--- src/rtl/sce_pipe_pkg.sv ---
// rtl/sce_pipe_pkg.sv - shared defaults and width helpers for the wave capture pipeline
package sce_pipe_pkg;

  localparam int DEF_NI         = 5;
  localparam int DEF_NO         = 2;
  localparam int DEF_DEPTH      = 5;
  localparam int DEF_FIFO_DEPTH = 4;

  // Pointer width for an n-entry ring; never narrower than one bit.
  function automatic int ptr_width(input int n);
    return (n <= 2) ? 1 : $clog2(n);
  endfunction

  // Width able to hold every value 0..n inclusive.
  function automatic int count_width(input int n);
    return $clog2(n + 1);
  endfunction

endpackage

--- src/rtl/sce_result_fifo.sv ---
// rtl/sce_result_fifo.sv - synchronous result FIFO with occupancy count and simultaneous push/pop
module sce_result_fifo
  import sce_pipe_pkg::*;
#(
  parameter int WIDTH = DEF_NO,
  parameter int DEPTH = DEF_FIFO_DEPTH,
  localparam int PW = ptr_width(DEPTH),
  localparam int CW = count_width(DEPTH)
) (
  input  logic             clk,
  input  logic             rst_n,
  input  logic             push,
  input  logic [WIDTH-1:0] push_data,
  input  logic             pop,
  output logic [WIDTH-1:0] pop_data,
  output logic [CW-1:0]    count,
  output logic             empty
);

  logic [WIDTH-1:0] mem [DEPTH];
  logic [PW-1:0]    wr_ptr;
  logic [PW-1:0]    rd_ptr;
  logic             full;
  logic             do_push;
  logic             do_pop;

  assign empty = (count == '0);
  assign full  = (count == CW'(DEPTH));

  // A pop in the same cycle frees the slot, so a full FIFO still takes a push then.
  assign do_pop  = pop & ~empty;
  assign do_push = push & (~full | do_pop);

  // Explicit wrap keeps the ring correct even if DEPTH were not a power of two.
  function automatic logic [PW-1:0] ptr_next(input logic [PW-1:0] p);
    return (p == PW'(DEPTH - 1)) ? '0 : p + 1'b1;
  endfunction

  // Pointers and occupancy; push and pop together leave the count unchanged.
  always_ff @(posedge clk or negedge rst_n) begin
    if (!rst_n) begin
      wr_ptr <= '0;
      rd_ptr <= '0;
      count  <= '0;
    end else begin
      if (do_push) begin
        wr_ptr <= ptr_next(wr_ptr);
      end
      if (do_pop) begin
        rd_ptr <= ptr_next(rd_ptr);
      end
      case ({do_push, do_pop})
        2'b10:   count <= count + 1'b1;
        2'b01:   count <= count - 1'b1;
        default: count <= count;
      endcase
    end
  end

  // Storage array carries no reset; validity is tracked by count alone.
  always_ff @(posedge clk) begin
    if (do_push) begin
      mem[wr_ptr] <= push_data;
    end
  end

  // Head entry when occupied, zero otherwise so the output is defined after reset.
  assign pop_data = empty ? '0 : mem[rd_ptr];

endmodule

--- src/rtl/wave_capture.sv ---
// rtl/wave_capture.sv - drives a path-balanced netlist and captures its results under credit flow control
module wave_capture
  import sce_pipe_pkg::*;
#(
  parameter int NI         = DEF_NI,
  parameter int NO         = DEF_NO,
  parameter int DEPTH      = DEF_DEPTH,
  parameter int FIFO_DEPTH = DEF_FIFO_DEPTH
) (
  input  logic                             clk,
  input  logic                             rst_n,
  input  logic                             in_valid,
  output logic                             in_ready,
  input  logic [NI-1:0]                    in_data,
  output logic [NI-1:0]                    net_x,
  input  logic [NO-1:0]                    net_y,
  output logic                             out_valid,
  input  logic                             out_ready,
  output logic [NO-1:0]                    out_data,
  output logic [$clog2(FIFO_DEPTH+1)-1:0]  inflight
);

  localparam int CW = count_width(FIFO_DEPTH);

  logic [DEPTH-1:0] tag;
  logic             accept;
  logic             capture;
  logic             pop;
  logic             fifo_empty;
  logic             alive;
  logic [CW-1:0]    fifo_count;
  logic [CW:0]      outstanding;

  // The netlist cannot stall, so a vector is only launched when a FIFO slot is
  // already reserved for its result: buffered plus in-flight must stay below depth.
  assign outstanding = {1'b0, fifo_count} + {1'b0, inflight};
  assign in_ready    = alive & (outstanding < (CW + 1)'(FIFO_DEPTH));

  assign accept    = in_valid & in_ready;
  assign capture   = tag[DEPTH-1];
  assign out_valid = ~fifo_empty;
  assign pop       = out_valid & out_ready;

  // Holds in_ready low through reset and releases it on the first clock afterwards.
  always_ff @(posedge clk or negedge rst_n) begin
    if (!rst_n) begin
      alive <= 1'b0;
    end else begin
      alive <= 1'b1;
    end
  end

  // Launch register feeding the netlist inputs; changes only on accept.
  always_ff @(posedge clk or negedge rst_n) begin
    if (!rst_n) begin
      net_x <= '0;
    end else if (accept) begin
      net_x <= in_data;
    end
  end

  // Tag delay line marks the edge at which each launched vector reaches net_y.
  always_ff @(posedge clk or negedge rst_n) begin
    if (!rst_n) begin
      tag <= '0;
    end else begin
      tag <= (tag << 1) | DEPTH'(accept);
    end
  end

  // Vectors launched but whose result has not yet been written into the FIFO.
  always_ff @(posedge clk or negedge rst_n) begin
    if (!rst_n) begin
      inflight <= '0;
    end else begin
      inflight <= inflight + CW'(accept) - CW'(capture);
    end
  end

  sce_result_fifo #(
    .WIDTH (NO),
    .DEPTH (FIFO_DEPTH)
  ) u_fifo (
    .clk       (clk),
    .rst_n     (rst_n),
    .push      (capture),
    .push_data (net_y),
    .pop       (pop),
    .pop_data  (out_data),
    .count     (fifo_count),
    .empty     (fifo_empty)
  );

endmodule

--- config.mk ---
export PLATFORM = asap7
export DESIGN_NAME = wave_capture
export DESIGN_NICKNAME = d
export VERILOG_FILES = /design/src/rtl/sce_pipe_pkg.sv /design/src/rtl/sce_result_fifo.sv /design/src/rtl/wave_capture.sv
export SDC_FILE = /design/constraint.sdc
export NUM_CORES = 1
export LEC_CHECK = 0
export BUFFER_PORTS_ARGS = -buffer_cell BUFx2_ASAP7_75t_R
export CAP_MARGIN = 10
export CORE_ASPECT_RATIO = 2
export CORE_UTILIZATION = 45
export CORNER = BC
export CTS_BUF_LIST = BUFx4_ASAP7_75t_R
export CTS_CLUSTER_DIAMETER = 20
export CTS_CLUSTER_SIZE = 24
export DETAILED_ROUTE_END_ITERATION = 6
export PLACE_DENSITY = 0.66
export SLEW_MARGIN = 20
export SYNTH_ARGS = -nofsm -noshare
export SYNTH_HDL_FRONTEND = slang
export SYNTH_SLANG_ARGS = --single-unit
export TNS_END_PERCENT = 20
--- constraint.sdc ---
# times in ps, capacitances in fF
create_clock -name clk -period 235 [get_ports clk]
set_input_delay 11.75 -clock clk [delete_from_list [all_inputs] [get_ports clk]]
set_output_delay 11.75 -clock clk [all_outputs]
set_load 10 [all_outputs]
==> PnR_summary.wiki, run 1 <==
{| class="wikitable"
! Metric !! Value
|-
| Cell with the biggest individual delay on the critical path || DFFASRHQNx1_ASAP7_75t_R
|-
| Number of buffers created by CTS || 5
|-
| Fill count || 257
|-
| Post-Syn Area per Cell || 0.141 µm²
|-
| CTS hold repair buffers || 16
|-
| Final estimated routing congestion in global placement || 0.566
|-
| Average wire per standard cell || 1.31 µm
|-
| Core Footprint || 45.4 µm²
|-
| Via count normalized by instance count || 5.10
|-
| Detail Placement HPWL || 285 µm
|-
| Cell chain of the critical path || BUFx3, NAND2x1, OR2x2, OA21x2, BUFx2
|-
| Clk Latency, worst-skew pair || 41 ps
|-
| Worst Setup Start Kind || register
|-
| Full die area || 80.5 µm²
|-
| Net count, final || 225
|-
| Effective utilization at floorplan || 46.9%
|-
| VDD IR-drop max || 11000 µV
|-
| Number of antenna-violating nets in the routed design || 0
|-
| Unrepaired setup endpoints after global routing || no
|-
| Total number of yosys warnings || 1
|-
| Required arrival time at the worst endpoint || 223 ps
|-
| Measured slew at the worst slew-check pin || 72.7 ps
|-
| Largest buffer count on any clock path || 2
|-
| Number of setup violations in the final report || 0
|-
| Final-layout worst hold slack || 0.265 ps
|-
| Cell leakage power || 0.0134 µW
|-
| Max Clk Rate || 4670 MHz
|-
| Cells after Synth || 151
|-
| Postcts setup bufs || 0
|-
| Result of the run || finished, final reports clean
|-
| Area growth from synthesis to layout || 28.6%
|-
| Count of final hold-check violations || 0
|-
| Number of global-route vias before repair || 1482
|-
| Iter 0 DRT Violations || 17
|-
| Max H-tree Level || 2
|-
| Type of the most critical hold path || in2reg
|-
| Worst slew margin relative to its limit || 77.3%
|-
| Commonest cells after routing, fill and taps aside || 38 x BUFx2_ASAP7_75t_R, 25 x INVx1_ASAP7_75t_R, 22 x TIEHIx1_ASAP7_75t_R
|-
| Biggest area consumer among synthesized cells || DFFASRHQNx1_ASAP7_75t_R
|-
| First drt pass iteration count || 4
|-
| Grt ovf || 0
|-
| Vertical die dimension || 11.7 µm
|-
| Detailed-route DRC error count || 0
|-
| Data arrival time of the critical path || 202 ps
|-
| Part of the Yosys area used for sequential elements || 48.4%
|-
| Number of I/O pins || 23
|-
| Top routing layer used || M5
|-
| Period Utilization, post-route || 91.1%
|-
| Count of antenna diodes in the layout || 0
|-
| CTS root buf || BUFx4_ASAP7_75t_R
|-
| Biggest fanout along the worst timing path || 6
|-
| Count of buffers from port buffering || 22
|-
| Total negative setup slack || 0 ps
|-
| Clock tree sinks || 29
|-
| CTS-repair resized insts || 0
|-
| Area share of the leading cell type in the synthesized netlist || 37.4%
|-
| Post-detailed-routing wire length || 373 µm
|-
| Worst Path Class, Setup || reg2out
|-
| Peak per-stage delay on the critical path || 50 ps
|-
| CTS tree || built
|-
| Setup Skew || 2.43 ps
|-
| Fraction of final layout cells sized beyond drive strength 1 || 37.4%
|-
| Max Transition Viols Final || 0
|-
| Unique cell type count in the Yosys netlist || 25
|-
| Netlist area before placement || 21.3 µm²
|-
| Horizontal extent of the die || 6.86 µm
|-
| Total global-route track usage || 6.14%
|-
| Count of standard-cell rows || 35
|-
| Number of synthesized register bits || 29
|-
| M2 wire length || 116 µm
|-
| Global-route wire length before repair || 629 µm
|-
| Power density over cell area || 37900 mW/mm²
|-
| Clock edge transition at the registers on the reported setup and hold paths || 16 ps
|-
| Min Tclk post-route || 214 ps
|-
| Total length of routed M3 wires || 216 µm
|-
| CP endpoint kind || output port
|-
| Largest net degree at the start of global routing || 22
|-
| Leading cell type in the layout, fill and taps excluded || BUFx2_ASAP7_75t_R
|-
| Total vias in the final route || 1447
|-
| Maxcap violations || 0
|-
| Total M4 wirelength after detailed routing || 26 µm
|-
| Ranking of synthesized cells by area || DFFASRHQNx1_ASAP7_75t_R 37%, DFFHQNx1_ASAP7_75t_R 11%, NOR2x1_ASAP7_75t_R 5.8%
|}
==> kinds of logic after synthesis <==
kind of cell             count (synthesis)  share of synthesized area, %
AND/OR/NAND/NOR                         46                          19.7
AO/OA/AOI/OAI                           34                          17.2
buffers and inverters                   34                          9.04
flip-flops                              29                          48.4
XOR/XNOR                                 6                          4.52
adder cells (fa/ha/maj)                  1                         0.959
other                                    1                         0.205
==> per-stage QoR <==
| stage | util, % | std cells | power, µW | setup slack (ps) | instance area (µm²) |
|---|---|---|---|---|---|
| final | 60.3 | 284 | 1040 | 20.9 | 27.4 |
| after global routing | 60.3 | 284 | 1070 | 14.7 | 27.4 |
| after floorplan | - | 172 | 832 | 14.3 | 22.2 |
| after global placement | 56.1 | 260 | 897 | 25.6 | 25.5 |
| after detailed placement | 56.1 | 260 | 905 | 22.1 | 25.5 |
| after CTS | 60.3 | 284 | 1040 | 20.3 | 27.4 |
==> worst paths after layout <==
path | startpoint | endpoint | slack (ps) | cells after the start
min in group asynchronous | rst_n | tag[3] | 1 | 3
min | net_y[1] | u_fifo.mem[2][1] | 0.3 | 3
min reg2reg | tag[2] | tag[3] | 30 | 1
max | u_fifo.count[1] | out_data[0] | 21 | 5
max reg2reg | inflight[1] | inflight[2] | 22 | 6
max in group asynchronous | rst_n | u_fifo.count[2] | 216 | 3
==> flip-flops by register name (all words and copies together), names as in the netlist <==
signal,count
alive,1
inflight,3
net_x,5
tag,5
u_fifo.count,3
u_fifo.mem,8
u_fifo.rd_ptr,2
u_fifo.wr_ptr,2
==> worst max-delay path, delay by kind of cell, from the launching register on <==
family          cells  cell delay, ps
buf+inv             2              47
compound gates      1              17
flops               1              50
simple gates        2              45
==> cell usage after synthesis <==
cell type	n
OR3x1_ASAP7_75t_R	5
BUFx3_ASAP7_75t_R	2
INVx1_ASAP7_75t_R	25
NOR2x1_ASAP7_75t_R	14
OA21x2_ASAP7_75t_R	9
XOR2x2_ASAP7_75t_R	2
FAx1_ASAP7_75t_R	1
AOI221x1_ASAP7_75t_R	1
OR2x2_ASAP7_75t_R	3
BUFx6f_ASAP7_75t_R	2
AND2x2_ASAP7_75t_R	2
NAND2x1_ASAP7_75t_R	13
XNOR2x2_ASAP7_75t_R	4
AO21x1_ASAP7_75t_R	11
AOI21x1_ASAP7_75t_R	1
OR5x1_ASAP7_75t_R	1
NAND3x1_ASAP7_75t_R	2
BUFx2_ASAP7_75t_R	5
DFFHQNx1_ASAP7_75t_R	8
DFFASRHQNx1_ASAP7_75t_R	21
TIEHIx1_ASAP7_75t_R	1
OAI21x1_ASAP7_75t_R	2
OA211x2_ASAP7_75t_R	9
AND3x1_ASAP7_75t_R	6
AOI211x1_ASAP7_75t_R	1
==> power breakdown <==
group          internal [µW]  switching, µW  total [µW]
clock                   57.8           72.7         130
combinational            229            296         525
sequential               298           83.1         381
total                    585            452        1040
==> layer usage <==
metal / vias to the layer above / track usage (%)
M1: 579 / -
M2: 796 / 9.22
M3: 57 / 15.1
M4: 15 / 2.47
M5: 0 / 2.65
M6: 0 / 0
M7: - / 0
==> area by class of cell <==
type                            instances  area [µm²]  share of cell area, %
Clock buffer                            5       0.510                   1.86
Timing Repair Buffer                   43        3.21                   11.7
Sequential cell                        29        10.3                   37.6
Tap cell                               70        2.04                   7.46
Clock inverter                          3       0.233                  0.852
Multi-Input combinational cell         87        9.03                   33.0
Tie cell                               22       0.962                   3.52
Inverter                               25        1.09                   4.00
Note: power is estimated with default switching activity, not from simulation.
==> run 2: changes to the inputs <==
- CORE_MARGIN: unset -> 0.5
==> PnR_summary.wiki, run 2 (same netlist as run 1, synthesis figures left out) <==
{| class="wikitable"
! Metric !! Value
|-
| Result of the run || finished, final reports clean
|-
| Detail Placement HPWL || 270 µm (-5.4%)
|-
| Maxcap violations || 0 (unchanged)
|-
| Vertical die dimension || 10.7 µm (-8.5%)
|-
| Horizontal extent of the die || 5.86 µm (-15%)
|-
| Unrepaired setup endpoints after global routing || no
|-
| Cell with the biggest individual delay on the critical path || DFFASRHQNx1_ASAP7_75t_R
|-
| Via count normalized by instance count || 5.05 (-0.84%)
|-
| Power share of the sequential group || 36.6% (-0.2 points)
|-
| Switch Pwr || 451 µW (-0.13%)
|-
| Switching share of total power || 43.5% (-0.052 points)
|-
| Grt ovf || 0 (unchanged)
|-
| Max Clk Rate || 4650 MHz (-0.55%)
|-
| Cell count of the worst reg-to-reg path || 6 (unchanged)
|-
| Worst reg2reg path startpoint || inflight[1]
|-
| Type of the most critical hold path || in2async
|-
| Average wire per standard cell || 1.26 µm (-4.2%)
|-
| Number of global-route vias before repair || 1509 (+1.8%)
|-
| Largest net degree at the start of global routing || 22 (unchanged)
|-
| Measured slew at the worst slew-check pin || 65.6 ps (-7.09 ps)
|-
| Core Footprint || 45.4 µm² (unchanged)
|-
| VDD IR-drop max || 12900 µV (+18%)
|-
| Global-route wire length before repair || 634 µm (+0.79%)
|-
| Clk Latency, worst-skew pair || 41 ps (about the same)
|-
| CTS-repair resized insts || 0 (unchanged)
|-
| Number of buffers and inverters on the critical path || 2 (unchanged)
|-
| Combined area of the multi-input logic cells || 9.03 µm² (unchanged)
|-
| Number of buffers created by CTS || 5 (unchanged)
|-
| CTS root buf || BUFx4_ASAP7_75t_R
|-
| Fill count || 257 (unchanged)
|-
| Required arrival time at the worst endpoint || 223 ps (about the same)
|-
| Total vias in the final route || 1445 (-0.14%)
|-
| Clock edge transition at the registers on the reported setup and hold paths || 16 ps (about the same)
|-
| Placed inst area || 25.5 µm² (unchanged)
|-
| Area taken by flip-flops and latches || 10.3 µm² (unchanged)
|-
| Count of buffers from port buffering || 22 (unchanged)
|-
| Register-to-Register Setup Slack || 21 ps (about the same)
|-
| Count of final hold-check violations || 0 (unchanged)
|-
| Number of I/O pins || 23 (unchanged)
|-
| First drt pass iteration count || 2 (-2)
|-
| Biggest registers after layout || u_fifo.mem (8), net_x (5), tag (5)
|-
| Endpoint of the lowest-slack register-to-register path || inflight[2]
|-
| Area growth from synthesis to layout || 29.2%
|-
| Count of antenna diodes in the layout || 0 (unchanged)
|-
| Number of setup violations in the final report || 0 (unchanged)
|-
| Fraction of final layout cells sized beyond drive strength 1 || 38.0% (+0.58 points)
|-
| Data arrival time of the critical path || 204 ps (about the same)
|-
| Combinational cell fraction of total power || 50.7% (about the same)
|-
| Largest buffer count on any clock path || 2 (unchanged)
|-
| Max Transition Viols Final || 0 (unchanged)
|-
| Total global-route track usage || 8.21% (+2.1 points)
|-
| Clock power frac || 12.7% (about the same)
|-
| Detailed-route DRC error count || 0 (unchanged)
|-
| Worst path top cell family by delay || flip-flops
|-
| CP endpoint kind || output port
|-
| Number of antenna-violating nets in the routed design || 0 (unchanged)
|-
| Count of standard-cell rows || 35 (unchanged)
|-
| Setup Skew || 2.44 ps (+0.00843 ps)
|-
| Full die area || 62.9 µm² (-22%)
|-
| Cell chain of the critical path || BUFx3, NAND2x1, OR2x2, OA21x2, BUFx2
|-
| Max H-tree Level || 2 (unchanged)
|-
| Effective utilization at floorplan || 46.9% (unchanged)
|-
| Peak per-stage delay on the critical path || 50 ps (about the same)
|-
| Post-route cell area || 27.5 µm² (+0.53%)
|-
| Iter 0 DRT Violations || 11 (-6)
|-
| Most flop-heavy register || u_fifo.mem
|-
| Leading cell type in the layout, fill and taps excluded || BUFx2_ASAP7_75t_R
|-
| Commonest cells after routing, fill and taps aside || 40 x BUFx2_ASAP7_75t_R, 25 x INVx1_ASAP7_75t_R, 22 x TIEHIx1_ASAP7_75t_R
|-
| Net count, final || 227 (+0.89%)
|-
| Post-detailed-routing wire length || 360 µm (-3.5%)
|-
| Period Utilization, post-route || 91.6% (+0.51 points)
|-
| Final estimated routing congestion in global placement || 0.589 (+4.1%)
|-
| Largest register FFs || 8 (unchanged)
|-
| Worst Setup Start Kind || register
|-
| Total negative setup slack || 0 ps (unchanged)
|-
| Internal power contribution || 586 µW (about the same)
|-
| Cell leakage power || 0.0135 µW (+0.65%)
|-
| Worst slew margin relative to its limit || 79.5% (+2.2 points)
|-
| Min Tclk post-route || 215 ps (+1.19 ps)
|-
| Power density over cell area || 37700 mW/mm² (-0.54%)
|-
| Worst Path Class, Setup || reg2out
|-
| CTS tree || built
|-
| Biggest fanout along the worst timing path || 6 (unchanged)
|-
| Clock tree sinks || 29 (unchanged)
|}
## run 2: changes by cell type in the layout (fill, tap and decap cells not counted)
cell               previous run  this run
BUFx2_ASAP7_75t_R            38        40
## run 2: worst max-delay path by stage
stage | start | to | slack (ps) | cells past startpoint
after floorplan | u_fifo.count[1] | inflight[2] | 14 | 8
after global placement | inflight[1] | inflight[2] | 26 | 6
after detailed placement | inflight[1] | inflight[2] | 22 | 6
after CTS | u_fifo.count[1] | out_data[0] | 20 | 5
after global routing | inflight[1] | inflight[2] | 12 | 6
final | u_fifo.count[1] | out_data[0] | 20 | 5
## run 2: per-stage QoR
step / instances / power, µW / hold slack, ps / util (%) / setup slack [ps]
after floorplan: 172 / 832 / -5.15 / - / 14.3
final: 286 / 1040 / 3.19 / 60.6 / 19.7
after global placement: 260 / 895 / 23.3 / 56.1 / 25.8
after global routing: 286 / 1070 / 2.66 / 60.6 / 11.5
after CTS: 286 / 1040 / 3.90 / 60.6 / 19.6
after detailed placement: 260 / 905 / 23.6 / 56.1 / 22.0
## run 2: timing repair
item / CTS / global route
setup buffers: 0 / 0
hold endpoints to repair: 35 / 0
hold buffers: 18 / 0
## run 2: power by group through the flow
stage	logic, µW	registers [µW]	clock network, µW
finish	526	380	131
floorplan	469	363	0
global placement	512	383	0
global route	547	386	139
detailed placement	519	386	0
CTS	528	380	133
## run 2: worst min-delay path: cells and delay by family
family / cells / cell delay (ps)
buffers and inverters: 3 / 57
## run 2: layer usage
layer / vias up / track usage [%] / wire [µm]
M2: 795 / 13.4 / 107
M6: 0 / 0 / 0
M7: - / 0 / 0
M1: 583 / - / -
M5: 0 / 3.11 / 10
M4: 16 / 2.92 / 20
M3: 51 / 19.9 / 221
## run 2: area by class of cell
class	instances	share of cell area (%)
Tie cell	22	3.50
Sequential cell	29	37.4
Multi-Input combinational cell	87	32.8
Timing Repair Buffer	45	12.2
Clock inverter	3	0.848
Tap cell	70	7.42
Clock buffer	5	1.85
Inverter	25	3.97
==> run 3: changes to the inputs <==
- ABC_AREA: unset -> 1
- CORE_MARGIN: 0.5 -> 1.5
- MAX_ROUTING_LAYER: unset -> M5
==> PnR_summary.wiki, run 3 <==
{| class="wikitable"
! Metric !! Value
|-
| Result of the run || finished, final reports clean
|-
| Fraction of final layout cells sized beyond drive strength 1 || 36.1% (-1.9 points)
|-
| Max Transition Viols Final || 0 (unchanged)
|-
| Vertical die dimension || 12.7 µm (+18%)
|-
| Clock edge transition at the registers on the reported setup and hold paths || 14 ps (-2 ps)
|-
| Commonest cells post-synth || 28 x INVx1_ASAP7_75t_R, 21 x DFFASRHQNx1_ASAP7_75t_R, 21 x NAND2x1_ASAP7_75t_R
|-
| Placed inst area || 26.0 µm² (+1.9%)
|-
| Postcts setup bufs || 0 (unchanged)
|-
| Placed instance count || 264 (+1.5%)
|-
| Setup WS pre-CTS || 14.5 ps (-7.42 ps)
|-
| Peak per-stage delay on the critical path || 51 ps (about the same)
|-
| CTS tree || built
|-
| Total length of routed M3 wires || 228 µm (+3.2%)
|-
| Leading cell type in the layout, fill and taps excluded || BUFx2_ASAP7_75t_R
|-
| Type of the most critical hold path || in2async
|-
| Biggest fanout along the worst timing path || 3 (-3)
|-
| Count of antenna diodes in the layout || 0 (unchanged)
|-
| Total global-route track usage || 6.64% (-1.6 points)
|-
| Largest buffer count on any clock path || 2 (unchanged)
|-
| Cell chain of the critical path || NAND2x1, INVx1, NAND2x1, NOR2x2, AOI21x1, OAI21x1, FAx1, XOR2x2, XOR2x2
|-
| Unique cell type count in the Yosys netlist || 22 (-12%)
|-
| Post-route cell area || 27.9 µm² (+1.5%)
|-
| Biggest registers after layout || u_fifo.mem (8), net_x (5), tag (5)
|-
| Core Footprint || 45.4 µm² (unchanged)
|-
| Worst Setup Start Kind || register
|-
| Post-route non-filler standard cell count || 289 (+1.0%)
|-
| Grt ovf || 0 (unchanged)
|-
| Worst path top cell family by delay || XOR/XNOR gates
|-
| Detail Placement HPWL || 301 µm (+12%)
|-
| Global-route wire length before repair || 637 µm (+0.47%)
|-
| Part of the Yosys area used for sequential elements || 49.0% (+0.60 points)
|-
| Effective utilization at floorplan || 46.3% (-0.58 points)
|-
| Required arrival time at the worst endpoint || 262 ps (+38 ps)
|-
| Largest register FFs || 8 (unchanged)
|-
| Count of buffers from port buffering || 22 (unchanged)
|-
| Data arrival time of the critical path || 248 ps (+45 ps)
|-
| Number of antenna-violating nets in the routed design || 0 (unchanged)
|-
| Final-layout worst hold slack || 1.24 ps (-1.95 ps)
|-
| Clock tree sinks || 29 (unchanged)
|-
| Clk Latency, worst-skew pair || 40 ps (about the same)
|-
| Worst reg2reg path startpoint || u_fifo.count[2]
|-
| Area share of the leading cell type in the synthesized netlist || 37.9% (+0.47 points)
|-
| Commonest cells after routing, fill and taps aside || 39 x BUFx2_ASAP7_75t_R, 29 x INVx1_ASAP7_75t_R, 22 x TIEHIx1_ASAP7_75t_R
|-
| M2 wire length || 111 µm (+3.7%)
|-
| Main flop type after synthesis || DFFASRHQNx1_ASAP7_75t_R
|-
| Most common cell in the netlist || INVx1_ASAP7_75t_R
|-
| Most flop-heavy register || u_fifo.mem
|-
| Final worst slack || 13.4 ps (-6.36 ps)
|-
| CP endpoint kind || register
|-
| Post-Syn Area per Cell || 0.143 µm² (+1.5%)
|-
| Measured slew at the worst slew-check pin || 70.8 ps (+5.22 ps)
|-
| Cell count of the worst reg-to-reg path || 9 (+3)
|-
| Post-detailed-routing wire length || 379 µm (+5.3%)
|-
| Register-to-Register Setup Slack || 13 ps (-8 ps)
|-
| Max H-tree Level || 2 (unchanged)
|-
| Endpoint of the lowest-slack register-to-register path || inflight[2]
|-
| Number of logic stages on the critical path including buffering || 9 (+4)
|-
| Via count normalized by instance count || 4.82 (-4.5%)
|-
| Number of global-route vias before repair || 1470 (-2.6%)
|-
| Average wire per standard cell || 1.31 µm (+4.2%)
|-
| Cell with the biggest individual delay on the critical path || DFFASRHQNx1_ASAP7_75t_R
|-
| Number of synthesized register bits || 29 (unchanged)
|-
| Max Clk Rate || 4510 MHz (-2.9%)
|-
| Area growth from synthesis to layout || 32.8%
|-
| Maxcap violations || 0 (unchanged)
|-
| Cells after Synth || 147 (-2.6%)
|-
| Share of synthesized flip-flops with an asynchronous set or reset || 72.4% (unchanged)
|-
| Total number of yosys warnings || 1 (unchanged)
|-
| Worst slew margin relative to its limit || 77.9% (-1.6 points)
|-
| Origin of the worst setup path || u_fifo.count[2]
|-
| Total M4 wirelength after detailed routing || 18 µm (-10%)
|-
| Horizontal extent of the die || 7.83 µm (+34%)
|-
| Period Utilization, post-route || 94.3% (+2.7 points)
|-
| Detailed-route DRC error count || 0 (unchanged)
|-
| VDD IR-drop max || 12400 µV (-3.9%)
|-
| Unrepaired setup endpoints after global routing || no
|-
| Count of standard-cell rows || 35 (unchanged)
|-
| Largest net degree at the start of global routing || 22 (unchanged)
|-
| First drt pass iteration count || 2 (unchanged)
|-
| Cell leakage power || 0.0136 µW (+1.2%)
|-
| Ranking of synthesized cells by area || DFFASRHQNx1_ASAP7_75t_R 38%, DFFHQNx1_ASAP7_75t_R 11%, NAND2x1_ASAP7_75t_R 8.7%
|-
| Total vias in the final route || 1394 (-3.5%)
|-
| Worst Path Class, Setup || reg2reg
|-
| Min Tclk post-route || 222 ps (+6.36 ps)
|-
| Iter 0 DRT Violations || 25 (+14)
|-
| Power density over cell area || 39100 mW/mm² (+3.9%)
|-
| Final standard cell utilization of the core || 61.5% (+0.90 points)
|-
| Number of setup violations in the final report || 0 (unchanged)
|-
| Setup Skew || 2.07 ps (-0.369 ps)
|-
| Fill count || 249 (-3.1%)
|-
| Full die area || 99.2 µm² (+58%)
|-
| CTS root buf || BUFx4_ASAP7_75t_R
|-
| Number of I/O pins || 23 (unchanged)
|-
| Netlist area before placement || 21.0 µm² (-1.2%)
|-
| Net count, final || 230 (+1.3%)
|-
| Final estimated routing congestion in global placement || 0.572 (-2.9%)
|-
| Number of buffers created by CTS || 5 (unchanged)
|-
| Number of buffers and inverters on the critical path || 1 (-1)
|-
| Count of final hold-check violations || 0 (unchanged)
|-
| Biggest area consumer among synthesized cells || DFFASRHQNx1_ASAP7_75t_R
|-
| CP endpoint || inflight[2]
|}
-- run 3: cell families after synthesis --
logic type / after synthesis / share of synthesized area (%)
DFF: 29 / 49.0
other: 1 / 0.208
xor gates and xnor gates: 8 / 6.17
buffers and inverters: 32 / 6.93
adders and majority gates: 1 / 0.971
and+or+nand+nor: 41 / 19.4
AOI/OAI and AO/OA: 35 / 17.3
-- run 3: tightest hold or removal path, stage by stage --
cell               delay, ps
BUFx2_ASAP7_75t_R         10
BUFx2_ASAP7_75t_R         11
BUFx2_ASAP7_75t_R         33
-- run 3: worst min-delay path by stage --
| stage | cells past startpoint | endpoint | slack, ps | startpoint |
|---|---|---|---|---|
| after floorplan | 0 | alive | -5 | rst_n |
| after global placement | 1 | net_x[0] | 22 | rst_n |
| after detailed placement | 1 | net_x[0] | 23 | rst_n |
| after CTS | 3 | u_fifo.mem[3][1] | 0.3 | net_y[1] |
| after global routing | 3 | net_x[0] | 2 | rst_n |
| final | 3 | net_x[0] | 1 | rst_n |
-- run 3: final cells by class --
class,count,area (µm²),share of cell area (%)
sequential,29,10.3,36.9
multi-input combinational,85,9.23,33.1
timing repair buffer,43,3.19,11.4
tap,70,2.04,7.31
inverter,32,1.47,5.27
tie,22,0.962,3.45
clock buffer,6,0.612,2.19
clock inverter,2,0.117,0.418
-- run 3: routing by layer --
| layer | global-route usage [%] | up-vias | share of wire (%) |
|---|---|---|---|
| M7 | - | - | 0 |
| M3 | 11.9 | 53 | 60 |
| M1 | - | 564 | - |
| M5 | 2.53 | 0 | 5.5 |
| M2 | 8.30 | 759 | 29 |
| M6 | - | 0 | 0 |
| M4 | 1.67 | 18 | 4.7 |
-- run 3: timing repair --
item / in CTS / in global routing
gates resized for setup: 0 / 0
hold endpoints to repair: 35 / 4
hold buffers: 15 / 2
-- run 3: power by group --
| part | internal [µW] | switching (µW) | total (µW) | leakage, µW |
|---|---|---|---|---|
| Combinational | 240 | 371 | 611 | 0.00953 |
| Clock | 63.9 | 64.2 | 128 | 0.000522 |
| Sequential | 291 | 62.9 | 354 | 0.00357 |
-- run 3: per-stage QoR --
stage               TNS, ps  power [µW]
floorplan             -6.88         862
global placement          0         957
detailed placement        0         966
CTS                       0        1100
global route              0        1130
finish                    0        1090
